File: config.mk
export PLATFORM = ihp-sg13g2
export DESIGN_NAME = hls_deadlock_axis_stall_detector
export DESIGN_NICKNAME = d
export VERILOG_FILES = /design/src/rtl/hls_deadlock_axis_stall_detector.sv
export SDC_FILE = /design/constraint.sdc
export NUM_CORES = 1
export LEC_CHECK = 0
export BUFFER_PORTS_ARGS = -buffer_cell sg13g2_buf_2
export CORE_MARGIN = 18
export CORE_UTILIZATION = 45
export CTS_BUF_LIST = sg13g2_buf_4 sg13g2_buf_8 sg13g2_buf_16
export DETAILED_ROUTE_END_ITERATION = 10
export GPL_TIMING_DRIVEN = 0
export PLACE_DENSITY = 0.63
export SYNTH_ARGS = -nofsm -noshare
export SYNTH_HDL_FRONTEND = slang
export SYNTH_SLANG_ARGS = --single-unit
export TNS_END_PERCENT = 50
File: constraint.sdc
create_clock -name clock -period 1.9 [get_ports clock]
set_clock_uncertainty 0.05 [all_clocks]
set_input_delay 0.095 -clock clock [delete_from_list [all_inputs] [get_ports clock]]
set_output_delay 0.095 -clock clock [all_outputs]
set_load 0.03 [all_outputs]
File: src/rtl/hls_deadlock_axis_stall_detector.sv
// hls_deadlock_axis_stall_detector
//
// Watches a set of AXIS channel taps and flags a channel as blocked once it
// has been stalled for STALL_THRESH consecutive cycles. A channel is stalled
// when exactly one side of its handshake is up (valid without ready, or ready
// without valid) while the owning instance is not idle. Newly blocked
// channels produce a timestamped report record on a valid/ready output.
//
// Handshake (report output): a record is transferred on a rising clock edge
// where rpt_valid and rpt_ready are both 1. Once rpt_valid is raised it stays
// high, and rpt_mask/rpt_time stay stable, until that transfer happens.
// rpt_ovf may go from 0 to 1 while pending, to note lost block events.
//
// Ports:
//   clock, reset       rising-edge clock; synchronous active-high reset
//   ch_tvalid/tready   per-channel AXIS handshake taps
//   inst_idle          per-channel idle flag of the owning instance
//   axis_block_sigs    per-channel blocked flag (registered)
//   rpt_valid/ready    report record handshake
//   rpt_mask           blocked-channel snapshot at capture time
//   rpt_time           free-running timestamp at capture time
//   rpt_ovf            further block events arrived while record pending
//   dbg_state          report FSM state (0 = EMPTY, 1 = PENDING)
module hls_deadlock_axis_stall_detector #(
   parameter int NUM_CH       = 7,
   parameter int STALL_THRESH = 1024,
   parameter int CNT_W        = 16
) (
   input  logic              clock,
   input  logic              reset,
   input  logic [NUM_CH-1:0] ch_tvalid,
   input  logic [NUM_CH-1:0] ch_tready,
   input  logic [NUM_CH-1:0] inst_idle,
   output logic [NUM_CH-1:0] axis_block_sigs,
   output logic              rpt_valid,
   input  logic              rpt_ready,
   output logic [NUM_CH-1:0] rpt_mask,
   output logic [31:0]       rpt_time,
   output logic              rpt_ovf,
   output logic              dbg_state
);

   localparam logic [CNT_W-1:0] THRESH = CNT_W'(STALL_THRESH);

   typedef enum logic {
      EMPTY   = 1'b0,
      PENDING = 1'b1
   } rpt_state_t;

   logic [NUM_CH-1:0] stall;
   logic [CNT_W-1:0]  cnt_q [NUM_CH];
   logic [CNT_W-1:0]  cnt_d [NUM_CH];
   logic [31:0]       timestamp_q, timestamp_d;
   logic [NUM_CH-1:0] prev_block_q;
   logic [NUM_CH-1:0] rise;
   rpt_state_t        state_q, state_d;
   logic [NUM_CH-1:0] rpt_mask_q, rpt_mask_d;
   logic [31:0]       rpt_time_q, rpt_time_d;
   logic              rpt_ovf_q, rpt_ovf_d;

   // Per-channel stall counters: count up while stalled and hold at the
   // threshold; any non-stall cycle (transfer, quiet or idle) restarts them.
   always_comb begin
      stall = (ch_tvalid ^ ch_tready) & ~inst_idle;
      for (int i = 0; i < NUM_CH; i++) begin
         cnt_d[i] = '0;
         if (stall[i]) begin
            cnt_d[i] = (cnt_q[i] == THRESH) ? cnt_q[i] : cnt_q[i] + 1'b1;
         end
      end
   end

   // Block flags decode only the counter registers, so there is no path
   // from the channel taps to this output within a cycle.
   always_comb begin
      axis_block_sigs = '0;
      for (int i = 0; i < NUM_CH; i++) begin
         axis_block_sigs[i] = (cnt_q[i] == THRESH);
      end
   end

   assign timestamp_d = timestamp_q + 32'd1;
   assign rise        = axis_block_sigs & ~prev_block_q;

   // Report FSM next-state. An acceptance coinciding with a new rise
   // replaces the record directly so no event is dropped.
   always_comb begin
      state_d    = state_q;
      rpt_mask_d = rpt_mask_q;
      rpt_time_d = rpt_time_q;
      rpt_ovf_d  = rpt_ovf_q;
      case (state_q)
         EMPTY: begin
            if (|rise) begin
               rpt_mask_d = axis_block_sigs;
               rpt_time_d = timestamp_q;
               rpt_ovf_d  = 1'b0;
               state_d    = PENDING;
            end
         end
         PENDING: begin
            if (rpt_ready) begin
               if (|rise) begin
                  rpt_mask_d = axis_block_sigs;
                  rpt_time_d = timestamp_q;
                  rpt_ovf_d  = 1'b0;
               end else begin
                  state_d = EMPTY;
               end
            end else if (|rise) begin
               rpt_ovf_d = 1'b1;
            end
         end
         default: state_d = EMPTY;
      endcase
   end

   always_ff @(posedge clock) begin
      if (reset) begin
         for (int i = 0; i < NUM_CH; i++) begin
            cnt_q[i] <= '0;
         end
         timestamp_q  <= '0;
         prev_block_q <= '0;
         state_q      <= EMPTY;
         rpt_mask_q   <= '0;
         rpt_time_q   <= '0;
         rpt_ovf_q    <= 1'b0;
      end else begin
         for (int i = 0; i < NUM_CH; i++) begin
            cnt_q[i] <= cnt_d[i];
         end
         timestamp_q  <= timestamp_d;
         prev_block_q <= axis_block_sigs;
         state_q      <= state_d;
         rpt_mask_q   <= rpt_mask_d;
         rpt_time_q   <= rpt_time_d;
         rpt_ovf_q    <= rpt_ovf_d;
      end
   end

   assign rpt_valid = (state_q == PENDING);
   assign rpt_mask  = rpt_mask_q;
   assign rpt_time  = rpt_time_q;
   assign rpt_ovf   = rpt_ovf_q;
   assign dbg_state = state_q;

endmodule

* Word level (Yosys, flattened, before mapping)
Memories as Yosys holds them, arrays and structs flattened. Index checks and enable logic that the tools add are counted.
Operators by class: add/subtract/negate cells 8, equal/unequal tests 9, muxes and demuxes 37, bitwise gates (word level) 13, reductions and logical operators 1
Operators with widths (count):
- 2-to-1 mux 16 bit | 21
- adder 16 x 1 -> 16 bit, second input constant | 7
- == test 16 x 11 -> 1 bit, second input constant | 7
- 2-to-1 mux 32 bit | 2
- case mux 32 bit (2 select lines) | 1
- adder 32 x 1 -> 32 bit, second input constant | 1
- bitwise AND 7 bit | 2
- 2-to-1 mux 7 bit | 2
- NOT 7 bit | 2
- case mux 7 bit (2 select lines) | 1
- 2-to-1 mux 1 bit | 8
- OR 1 bit | 7
- OR reduction 7 bit | 1
- bitwise XOR 7 bit | 1
- case mux 1 bit (2 select lines) | 2
- != test 3 x 2 -> 1 bit, second input constant | 1
- != test 2 bit, second input constant | 1
- NOT 1 bit | 1
Storage, ports and cells: register bits 80, memory bits (writable) 112, input port bits 24, output and inout bits 49, logic and storage cells 75, memories kept 1
Memory list:
- cnt_q | depth 7, bits a word 16, read ports 7, clocked after Yosys merged registers in 0, wr ports 7, RTL line 51 | logic [CNT_W-1:0] cnt_q [NUM_CH];

* Logic depth before layout (Yosys ltp)
Gate-level depths: netlist of the first run.
word-level depth 6, gate-level depth with buffers 10, mapped depth without buffers 6

* Worst setup path before layout of the first run
No wires, ideal clock.
path type register -> register, start point mem cnt_q[4][8], end point reg rpt_time_q[15], in the netlist rpt_time[15], setup time 0.122 ns, arrival time 1.259 ns, required time 1.728 ns, slack 0.469 ns, stages on the path, launching flop included 10, buffers on the path 3, period minus slack after synthesis 1.431 ns, path through dfrbpq_1 -> buf_8 -> nor4_2 -> nand4_1 -> nor3_2 -> nor4_2 -> a21oi_2 -> buf_8 -> buf_16 -> mux2_1
RTL lines:
- start: declaration | RTL line 51
- end signal: assignment | RTL line 137 | rpt_time_q <= rpt_time_d;
- end: declaration | RTL line 58 | logic [31:0] rpt_time_q, rpt_time_d;

==> reports/results.tsv, run 1 <==
metric	value	unit
worst path buffer plus inverter count	5	
Power, Total	0.00942	W
stages on the worst setup path	11	
Chip Height	232	um
floorplan die width	232	um
violated checks	fanout limit	
area overhead of the layout relative to synthesis	23.1	%
cell count after synthesis	923	
final-layout worst hold slack	21.3	ps
per-cell via count in the routed design	5.09	
static leakage power	1140	nW
maximum level of the CTS H-tree	5	
Final Max Tran Viols	0	
GR Overflow Total	0	
final critical path time including I/O delays and setup	1770	ps
GRT Total Usage	6.82	%
pins over their fanout limit	1	
I/O pin cnt	73	
post-synthesis compound-gate area fraction	0.293	%
number of non-filler instances in the completed layout	1280	
synthesized-area fraction occupied by xor and xnor cells	11.9	%
primary flip-flop cell chosen by synthesis mapping	sg13g2_dfrbpq_1	
delay-heaviest family, CP	simple AND/OR/NAND/NOR gates	
result of the run	finished, violations left	
routability congestion estimate from global placement	0.467	
clock sink count	192	
share of total power consumed by net switching	14.5	%
clock slew at reported path FFs	30	ps
worst slack, placed	-425	ps
number of buffers on the longest clock path	3	
final wirelength	26900	um
series of cell instances along the critical path	nor4_2, nand4_1, buf_2, nor3_2, nor4_2, a21oi_2, buf_8, buf_8, buf_16, buf_4, mux2_1	
number of well taps	0	
total standard cell area after synthesis	17300	sq um
Final Hold Fails	0	
share of the yosys chip area belonging to registers	54.3	%
maximum clock frequency	0.564	GHz
drt wl/cell	21.0	um
hold path cells	4	
post-synthesis mux area share	4.18	%
CP endpoint kind	flop	
starting DRC count in detailed routing	238	
logic depth of the worst register-to-register path	11	
post-route Metal2 wirelength	15600	um
residual DRC count	0	
# nets final	1306	
mean instance size in the synthesized netlist	18.8	sq um
crit-path max cell delay	190	ps
total area of sequential cells	9410	sq um
distinct cell type count after synthesis	32	
Max IR drop VDD	0.00695	V
crit path launch type	flop	
initial antenna violation count	0	
setup violators final	0	
maximum number of pins on one net before global-route repair	17	
clock root buffer	sg13g2_buf_8	
Detailed Place HPWL	20200	um
reg2reg setup slack	130	ps
relative slew slack	87.9	%
Metal3 wire len	11100	um
smallest setup slack after layout	128	ps
Yosys warning total	1	
share of post-route cells with drive strength above 1	15.3	%
clock latency reported for the late side of the worst-skew pair	370	ps
WP data arrival	1970	ps
routed vias	6513	
floorplan die area	53900	sq um
initial core utilization	45.9	%
Worst-Margin Slew	302	ps
first drt pass iteration count	4	
critical path fanouts, max	8	
Setup Total Neg Slack	0	ps
antenna-violating nets left	0	
Metal4 WL	240	um
switching power	0.00136	W
max cap viols	0	
Pwr per Cell Area	442	nW/um^2
total clock buffers created by CTS	49	
register bit count reported by yosys	192	
Port Buffer Count	71	
fraction of power consumed by sequential logic	58.3	%
vias in the first global route	6882	
category of the most critical setup path	reg -> reg	
clock power share	39.6	%
number of diodes	0	
Required @ worst endpoint	2100	ps
unrepaired setup endpoints after global routing	no	
placed insts	1209	
footprint of the multi-input gates	7040	sq um
part of the power in combinational logic	2.1	%
internal power	0.00806	W
number of fill cells	2034	
row count	51	
area inside the core boundary	37800	sq um
Min-Delay Path Class	in -> reg	
simple-gate portion of the synthesized area	24.1	%
combinational family with the most area after synthesis	simple AND/OR/NAND/NOR gates	
global-route wire length before repair	43500	um
clock tree from TritonCTS	done	
Final period util	93.3	%
highest-delay cell along the critical path	sg13g2_dfrbpq_2	
## synthesized netlist by cell type, types with 6 or more instances
cell type        number  area (sq um)
sg13g2_mux2_2         9           180
sg13g2_xor2_1        75          1090
sg13g2_buf_4          8           116
sg13g2_buf_2         13           118
sg13g2_inv_1         21           114
sg13g2_buf_1         29           210
sg13g2_nor4_1        25           272
sg13g2_dfrbpq_1     192          9410
sg13g2_nor2_1       151          1100
sg13g2_and2_1        12           109
sg13g2_xnor2_1       67           973
sg13g2_nor3_1        22           200
sg13g2_mux2_1        30           544
sg13g2_nor2_2         6          65.3
sg13g2_and4_1        16           232
sg13g2_or3_1          8           102
sg13g2_nand3_1       42           381
sg13g2_nand4_1       32           348
sg13g2_nor2b_1       77           699
sg13g2_and3_1         7          88.9
sg13g2_buf_8         10           236
sg13g2_nand2_1       48           348
## power groups by stage
stage / logic, W / registers [W] / clock network (W)
5_1_grt: 0.000226 / 0.00549 / 0.00397
3_3_place_gp: 0.000179 / 0.00554 / 0
6_report: 0.000198 / 0.00550 / 0.00373
4_1_cts: 0.000197 / 0.00549 / 0.00379
3_5_place_dp: 0.000193 / 0.00555 / 0
2_1_floorplan: 0.000130 / 0.00554 / 0
## layer usage
metal	global-route usage [%]	share of wire (%)	up-vias
Metal1	-	-	3724
Metal2	17.6	58	2754
Metal3	10.3	41	35
Metal4	0.154	0.89	0
Metal5	0	0	-
## worst reg2reg max path, stage by stage, from the launching register on
cell and delay (ps):
sg13g2_dfrbpq_2 190, sg13g2_nor4_2 170, sg13g2_nand4_1 170, sg13g2_buf_2 120, sg13g2_nor3_2 160, sg13g2_nor4_2 80
sg13g2_a21oi_2 130, sg13g2_buf_8 110, sg13g2_buf_8 90, sg13g2_buf_16 80, sg13g2_buf_4 120, sg13g2_mux2_1 170
## flip-flops by register name, summed over array words and instances (netlist names)
name	cells
cnt_q	112
rpt_time	32
prev_block_q	7
rpt_ovf	1
rpt_mask	7
dbg_state	1
timestamp_q	32
## cells by family after synthesis
logic type	after synthesis
buffers and inverters	86
DFF	192
xor gates and xnor gates	142
and+or+nand+nor	458
other	1
AOI/OAI and AO/OA	5
muxes	39
## placed cells by master (no fill, tap or decap), types with 4 or more instances in the layout
| master | count |
|---|---|
| sg13g2_buf_2 | 88 |
| sg13g2_mux2_2 | 9 |
| sg13g2_dlygate4sd2_1 | 4 |
| sg13g2_nand4_1 | 32 |
| sg13g2_and2_1 | 12 |
| sg13g2_or3_1 | 8 |
| sg13g2_nor4_1 | 22 |
| sg13g2_nor2_2 | 7 |
| sg13g2_mux2_1 | 30 |
| sg13g2_nand3_1 | 42 |
| sg13g2_nor3_1 | 22 |
| sg13g2_nor2b_1 | 77 |
| sg13g2_dfrbpq_1 | 189 |
| sg13g2_xor2_1 | 75 |
| sg13g2_and3_1 | 7 |
| sg13g2_nand2_1 | 48 |
| sg13g2_buf_4 | 10 |
| sg13g2_and4_1 | 16 |
| sg13g2_tiehi | 192 |
| sg13g2_nor4_2 | 8 |
| sg13g2_xnor2_1 | 67 |
| sg13g2_buf_16 | 17 |
| sg13g2_buf_1 | 64 |
| sg13g2_inv_1 | 21 |
| sg13g2_nor2_1 | 150 |
| sg13g2_nor3_2 | 5 |
| sg13g2_buf_8 | 46 |
## metrics by stage
stage / instance area, sq um / utilization [%]
after floorplan: 18700 / -
after global placement: 19300 / 51.2
after detailed placement: 19500 / 51.7
after CTS: 21200 / 56.2
after global routing: 21300 / 56.4
final: 21300 / 56.4
## final cells by class
cell class | instances | share of cell area (%)
Inverter | 21 | 0.536
Buffer | 65 | 3.68
Clock buffer | 49 | 7.06
Sequential cell | 192 | 44.2
Timing Repair Buffer | 117 | 5.01
Tie cell | 192 | 6.54
Multi-Input combinational cell | 644 | 33.0
## path summary, 6_finish.rpt
check / start / to
worst max-delay path: cnt_q[0][3]$_SDFFE_PP0N_ / rpt_time[23]$_SDFFE_PP0P_
worst min-delay path: inst_idle[1] / cnt_q[1][0]$_SDFFE_PP0N_
worst max register to register: cnt_q[0][3]$_SDFFE_PP0N_ / rpt_time[23]$_SDFFE_PP0P_
worst min register to register: rpt_ovf$_SDFFE_PP0P_ / rpt_ovf$_SDFFE_PP0P_
## what timing repair did
item	in CTS	in global routing
gates resized for setup	7	13
endpoints found under the setup margin	33	29
pin swaps	6	7
hold buffers	2	0
endpoints found under the hold margin	3	0
setup buffers	16	7
Note: power is estimated with default switching activity, not from simulation.
==> inputs of run 2 (changes only) <==
--- a/config.mk
+++ b/config.mk
@@ -6,12 +6,15 @@
 export NUM_CORES = 1
 export LEC_CHECK = 0
 export BUFFER_PORTS_ARGS = -buffer_cell sg13g2_buf_2
+export CELL_PAD_IN_SITES_DETAIL_PLACEMENT = 1
+export CELL_PAD_IN_SITES_GLOBAL_PLACEMENT = 2
+export CORE_ASPECT_RATIO = 0.8
 export CORE_MARGIN = 18
-export CORE_UTILIZATION = 45
+export CORE_UTILIZATION = 38
 export CTS_BUF_LIST = sg13g2_buf_4 sg13g2_buf_8 sg13g2_buf_16
 export DETAILED_ROUTE_END_ITERATION = 10
 export GPL_TIMING_DRIVEN = 0
-export PLACE_DENSITY = 0.63
+export PLACE_DENSITY = 0.77
 export SYNTH_ARGS = -nofsm -noshare
 export SYNTH_HDL_FRONTEND = slang
 export SYNTH_SLANG_ARGS = --single-unit
==> constraint.sdc (replaced) <==
create_clock -name clock -period 1.5 [get_ports clock]
set_clock_uncertainty 0.05 [all_clocks]
set_input_delay 0.075 -clock clock [delete_from_list [all_inputs] [get_ports clock]]
set_output_delay 0.075 -clock clock [all_outputs]
set_load 0.03 [all_outputs]
==> reports/results.tsv, run 2 (synthesized netlist as in run 1, its figures left out) <==
metric	value	unit
vias in the first global route	7327	
critical path fanouts, max	8	
number of buffers on the longest clock path	3	
Worst-Margin Slew	352	ps
drt wl/cell	23.7	um
placed insts	1209	
delay-heaviest family, CP	buffers and inverters	
maximum number of pins on one net before global-route repair	17	
Required @ worst endpoint	1700	ps
total clock buffers created by CTS	49	
worst path buffer plus inverter count	7	
static leakage power	1460	nW
clock slew at reported path FFs	30	ps
number of diodes	0	
number of non-filler instances in the completed layout	1302	
clock sink count	192	
crit path launch type	flop	
pins over their fanout limit	1	
clock root buffer	sg13g2_buf_8	
number of well taps	0	
Final period util	111	%
Max IR drop VDD	0.00798	V
final critical path time including I/O delays and setup	1660	ps
GRT Total Usage	6.57	%
violated checks	fanout limit, setup timing	
register bank with the most flops	cnt_q	
per-cell via count in the routed design	5.11	
reg2reg setup slack	-160	ps
clock latency reported for the late side of the worst-skew pair	370	ps
Chip Height	227	um
logic depth of the worst register-to-register path	13	
Min-Delay Path Class	in -> reg	
unrepaired setup endpoints after global routing	yes	
first drt pass iteration count	4	
global-route wire length before repair	48500	um
# nets final	1328	
maximum level of the CTS H-tree	5	
most used cells in the layout excluding fill and tap cells	sg13g2_tiehi, sg13g2_dfrbpq_1, sg13g2_nor2_1	
relative slew slack	86.0	%
WP data arrival	1860	ps
I/O pin cnt	73	
clock tree from TritonCTS	done	
routed vias	6653	
area inside the core boundary	45000	sq um
Final Hold Fails	0	
area overhead of the layout relative to synthesis	27.8	%
result of the run	finished, violations left	
Detailed Place HPWL	22500	um
maximum clock frequency	0.603	GHz
Port Buffer Count	71	
Pwr per Cell Area	542	nW/um^2
crit-path max cell delay	190	ps
initial core utilization	38.5	%
final wirelength	30900	um
hold path cells	4	
worst slack, placed	-932	ps
share of post-route cells with drive strength above 1	18.6	%
GR Overflow Total	0	
starting DRC count in detailed routing	227	
Metal3 wire len	13500	um
residual DRC count	0	
row count	50	
category of the most critical setup path	reg -> reg	
floorplan die width	275	um
smallest setup slack after layout	-159	ps
initial antenna violation count	0	
routability congestion estimate from global placement	0.470	
stages on the worst setup path	13	
setup violators final	41	
post-route Metal2 wirelength	17300	um
highest-delay cell along the critical path	sg13g2_dfrbpq_2	
Final Max Tran Viols	0	
Setup Total Neg Slack	-4580	ps
antenna-violating nets left	0	
Metal4 WL	88	um
number of flip-flops under the largest register name	112	
floorplan die area	62300	sq um
max cap viols	0	
series of cell instances along the critical path	nor4_2, nand4_1, buf_2, nor3_2, buf_8, buf_8, nor4_2, a21oi_2, buf_8, buf_16, buf_16, buf_16, mux2_1	
CP endpoint kind	flop	
most common cell after layout, fill and taps aside	sg13g2_tiehi	
run 2: changes by cell type in the layout (fill, tap and decap cells not counted), sizes merged:
cell         previous run  this run
buf                   225       245
dlygate4sd3             2         4
run 2: area by class of cell:
cell class                      count  area [sq um]
Fill cell                        2919         22900
Sequential cell                   192          9430
Multi-Input combinational cell    644          7200
Timing Repair Buffer              141          1590
Clock buffer                       49          1500
Tie cell                          192          1390
Buffer                             63           894
Inverter                           21           114
run 2: stage by stage:
step,hold WS [ps],util (%),area [sq um],power (W)
3_3_place_gp,262,43.0,19300,0.00726
5_1_grt,9.51,49.2,22100,0.0123
2_1_floorplan,192,-,18700,0.00719
6_report,12.3,49.2,22100,0.0120
3_5_place_dp,266,43.4,19500,0.00728
4_1_cts,2.05,48.2,21700,0.0121
run 2: worst paths after layout:
kind	startpoint	end
setup / recovery	cnt_q[4][8]$_SDFFE_PP0N_	rpt_time[22]$_SDFFE_PP0P_
hold / removal	inst_idle[2]	cnt_q[2][0]$_SDFFE_PP0N_
setup reg to reg	cnt_q[4][8]$_SDFFE_PP0N_	rpt_time[22]$_SDFFE_PP0P_
hold reg to reg	cnt_q[3][15]$_SDFFE_PP0N_	cnt_q[3][15]$_SDFFE_PP0N_
run 2: routing by layer:
layer	global-route usage [%]	part of all wire, %
Metal2	16.1	56
Metal3	10.8	44
Metal4	0	0.29
Metal5	0	0
run 2: worst register-to-register path: stages, from the launching register on:
cell             delay, ps
sg13g2_dfrbpq_2        190
sg13g2_nor4_2          140
sg13g2_nand4_1         120
sg13g2_buf_2           110
sg13g2_nor3_2          120
sg13g2_buf_8           110
sg13g2_buf_8            70
sg13g2_nor4_2           40
sg13g2_a21oi_2         130
sg13g2_buf_8           110
sg13g2_buf_16           70
sg13g2_buf_16           70
sg13g2_buf_16           70
sg13g2_mux2_1          150
run 2: power by group:
group          total [W]  switching (W)  internal (W)
clock            0.00476        0.00160       0.00316
sequential       0.00697     0.00000890       0.00696
combinational   0.000274       0.000177     0.0000972
total             0.0120        0.00178        0.0102
run 2: timing repair:
action / 4_1_cts / 5_1_grt
hold endpoints to repair: 14 / 0
pin swaps: 22 / 30
resized for setup: 39 / 47
hold buffers: 4 / 0
setup buffers: 30 / 18
endpoints found under the setup margin: 57 / 95
==> inputs of run 3 (changes only) <==
--- a/config.mk
+++ b/config.mk
@@ -10,11 +10,11 @@
 export CELL_PAD_IN_SITES_GLOBAL_PLACEMENT = 2
 export CORE_ASPECT_RATIO = 0.8
 export CORE_MARGIN = 18
-export CORE_UTILIZATION = 38
+export CORE_UTILIZATION = 42
 export CTS_BUF_LIST = sg13g2_buf_4 sg13g2_buf_8 sg13g2_buf_16
 export DETAILED_ROUTE_END_ITERATION = 10
 export GPL_TIMING_DRIVEN = 0
-export PLACE_DENSITY = 0.77
+export PLACE_DENSITY = 0.93
 export SYNTH_ARGS = -nofsm -noshare
 export SYNTH_HDL_FRONTEND = slang
 export SYNTH_SLANG_ARGS = --single-unit
==> constraint.sdc (replaced) <==
create_clock -name clock -period 1.7 [get_ports clock]
set_clock_uncertainty 0.05 [all_clocks]
set_input_delay 0.085 -clock clock [delete_from_list [all_inputs] [get_ports clock]]
set_output_delay 0.085 -clock clock [all_outputs]
set_load 0.03 [all_outputs]
==> reports/results.tsv, run 3 (synthesized netlist as in run 1, its figures left out) <==
metric	value	unit
Min-Delay Path Class	in -> reg	
most used cells in the layout excluding fill and tap cells	sg13g2_tiehi, sg13g2_dfrbpq_1, sg13g2_nor2_1	
Chip Height	218	um
WP data arrival	1830	ps
number of buffers on the longest clock path	3	
static leakage power	1170	nW
number of flip-flops under the largest register name	112	
Max IR drop VDD	0.00666	V
Final Max Tran Viols	0	
clock sink count	192	
category of the most critical setup path	reg -> reg	
Port Buffer Count	71	
share of post-route cells with drive strength above 1	15.8	%
reg2reg setup slack	80	ps
per-cell via count in the routed design	5.29	
FF-to-FF End	rpt_time[23]$_SDFFE_PP0P_	
maximum level of the CTS H-tree	5	
part of the power in combinational logic	2.2	%
final-layout worst hold slack	22.6	ps
routed vias	6778	
unrepaired setup endpoints after global routing	yes	
Metal3 wire len	12600	um
row count	47	
floorplan die width	263	um
critical path capture point	rpt_time[23]$_SDFFE_PP0P_	
floorplan die area	57200	sq um
number of well taps	0	
initial core utilization	43.0	%
clock tree from TritonCTS	done	
global-route wire length before repair	49400	um
logic depth of the worst register-to-register path	11	
internal power	0.00901	W
starting DRC count in detailed routing	243	
Worst Setup SP	cnt_q[4][0]$_SDFFE_PP0N_	
reg-to-reg critical path startpoint	cnt_q[4][0]$_SDFFE_PP0N_	
# nets final	1307	
residual DRC count	0	
maximum number of pins on one net before global-route repair	17	
most common cell after layout, fill and taps aside	sg13g2_tiehi	
switching power	0.00155	W
Required @ worst endpoint	1900	ps
crit path launch type	flop	
routability congestion estimate from global placement	0.462	
share of the core filled with cells	53.4	%
area inside the core boundary	40300	sq um
fraction of power consumed by sequential logic	58.2	%
GRT Total Usage	7.25	%
Pwr per Cell Area	491	nW/um^2
vias in the first global route	7507	
initial antenna violation count	0	
critical path fanouts, max	8	
max cap viols	0	
maximum clock frequency	0.616	GHz
setup violators final	0	
Final period util	95.5	%
GR Overflow Total	0	
first drt pass iteration count	5	
post-route Metal2 wirelength	18100	um
clock root buffer	sg13g2_buf_8	
clock power share	39.6	%
I/O pin cnt	73	
Final Hold Fails	0	
relative slew slack	86.2	%
result of the run	finished, violations left	
total clock buffers created by CTS	49	
pins over their fanout limit	1	
CP endpoint kind	flop	
register bank with the most flops	cnt_q	
drt wl/cell	24.2	um
Worst-Margin Slew	346	ps
Setup Total Neg Slack	0	ps
clock latency reported for the late side of the worst-skew pair	370	ps
number of fill cells	2637	
violated checks	fanout limit	
share of total power consumed by net switching	14.7	%
final wirelength	31000	um
number of diodes	0	
clock slew at reported path FFs	30	ps
final critical path time including I/O delays and setup	1620	ps
Metal4 WL	243	um
Detailed Place HPWL	22800	um
area overhead of the layout relative to synthesis	24.2	%
antenna-violating nets left	0	
[run 3: cell types whose count changed in the layout (fill, tap and decap cells not counted), moves of 8 or more]
cell / previous run / this run
sg13g2_buf_1: 72 / 64
sg13g2_buf_8: 59 / 45
sg13g2_dfrbpq_1: 177 / 188
sg13g2_dfrbpq_2: 15 / 4
sg13g2_nor4_1: 10 / 18
sg13g2_nor4_2: 20 / 12
[run 3: power by group through the flow]
stage                     sequential (W)  combinational, W  clock (W)
final                            0.00614          0.000232    0.00418
after global routing             0.00614          0.000265    0.00444
after CTS                        0.00614          0.000226    0.00424
after detailed placement         0.00620          0.000218          0
after global placement           0.00620          0.000200          0
after floorplan                  0.00620          0.000146          0
[run 3: area by class of cell]
cell class | instances | area [sq um] | share of cell area [%]
inverters | 21 | 114 | 0.532
tie cells | 192 | 1390 | 6.48
clock buffers | 49 | 1500 | 7.00
plain buffers | 65 | 784 | 3.65
multi-input cells | 644 | 7090 | 33.0
repair buffers | 118 | 1200 | 5.60
flip-flops and latches | 192 | 9410 | 43.8
[run 3: metal layers]
| layer | track usage (%) | part of all wire (%) | vias to the layer above |
|---|---|---|---|
| Metal5 | 0 | 0.094 | - |
| Metal3 | 11.0 | 41 | 61 |
| Metal1 | - | - | 3724 |
| Metal4 | 0 | 0.78 | 6 |
| Metal2 | 18.8 | 59 | 2987 |
[run 3: timing repair]
| item | CTS | global route |
|---|---|---|
| endpoints found under the hold margin | 3 | 0 |
| setup buffers | 21 | 3 |
| pin swaps | 8 | 10 |
| resized for setup | 23 | 11 |
| hold buffers | 3 | 0 |
| cloned | 0 | 0 |
| endpoints found under the setup margin | 35 | 27 |
[run 3: stage by stage]
| step | total power (W) | setup WS, ps | std cells | instance area, sq um |
|---|---|---|---|---|
| after global routing | 0.0108 | -14.8 | 1281 | 21500 |
| after global placement | 0.00640 | -81.1 | 1185 | 19300 |
| final | 0.0106 | 76.4 | 1281 | 21500 |
| after CTS | 0.0106 | 13.6 | 1280 | 21400 |
| after detailed placement | 0.00642 | -709 | 1209 | 19500 |
| after floorplan | 0.00634 | 269 | 1114 | 18700 |
[run 3: how the worst min path moves through the flow]
| stage | startpoint | to | slack [ps] | cells past startpoint |
|---|---|---|---|---|
| 2_1_floorplan | rpt_ready | rpt_ovf$_SDFFE_PP0P_ | 200 | 3 |
| 3_3_place_gp | rpt_ovf$_SDFFE_PP0P_ | rpt_ovf$_SDFFE_PP0P_ | 240 | 2 |
| 3_5_place_dp | rpt_ovf$_SDFFE_PP0P_ | rpt_ovf$_SDFFE_PP0P_ | 260 | 2 |
| 4_1_cts | inst_idle[1] | cnt_q[1][4]$_SDFFE_PP0N_ | 3 | 4 |
| 5_1_grt | inst_idle[1] | cnt_q[1][1]$_SDFFE_PP0N_ | 20 | 4 |
| 6_report | inst_idle[1] | cnt_q[1][0]$_SDFFE_PP0N_ | 20 | 4 |
[run 3: worst max-delay path, stage by stage, from the launching register on]
cell and delay (ps):
sg13g2_dfrbpq_1 180, sg13g2_buf_8 80, sg13g2_nor4_2 170, sg13g2_nand2_2 130, sg13g2_nor3_2 190, sg13g2_nor4_2 100
sg13g2_a21oi_2 110, sg13g2_buf_8 100, sg13g2_buf_16 80, sg13g2_buf_16 70, sg13g2_buf_16 70, sg13g2_mux2_1 150
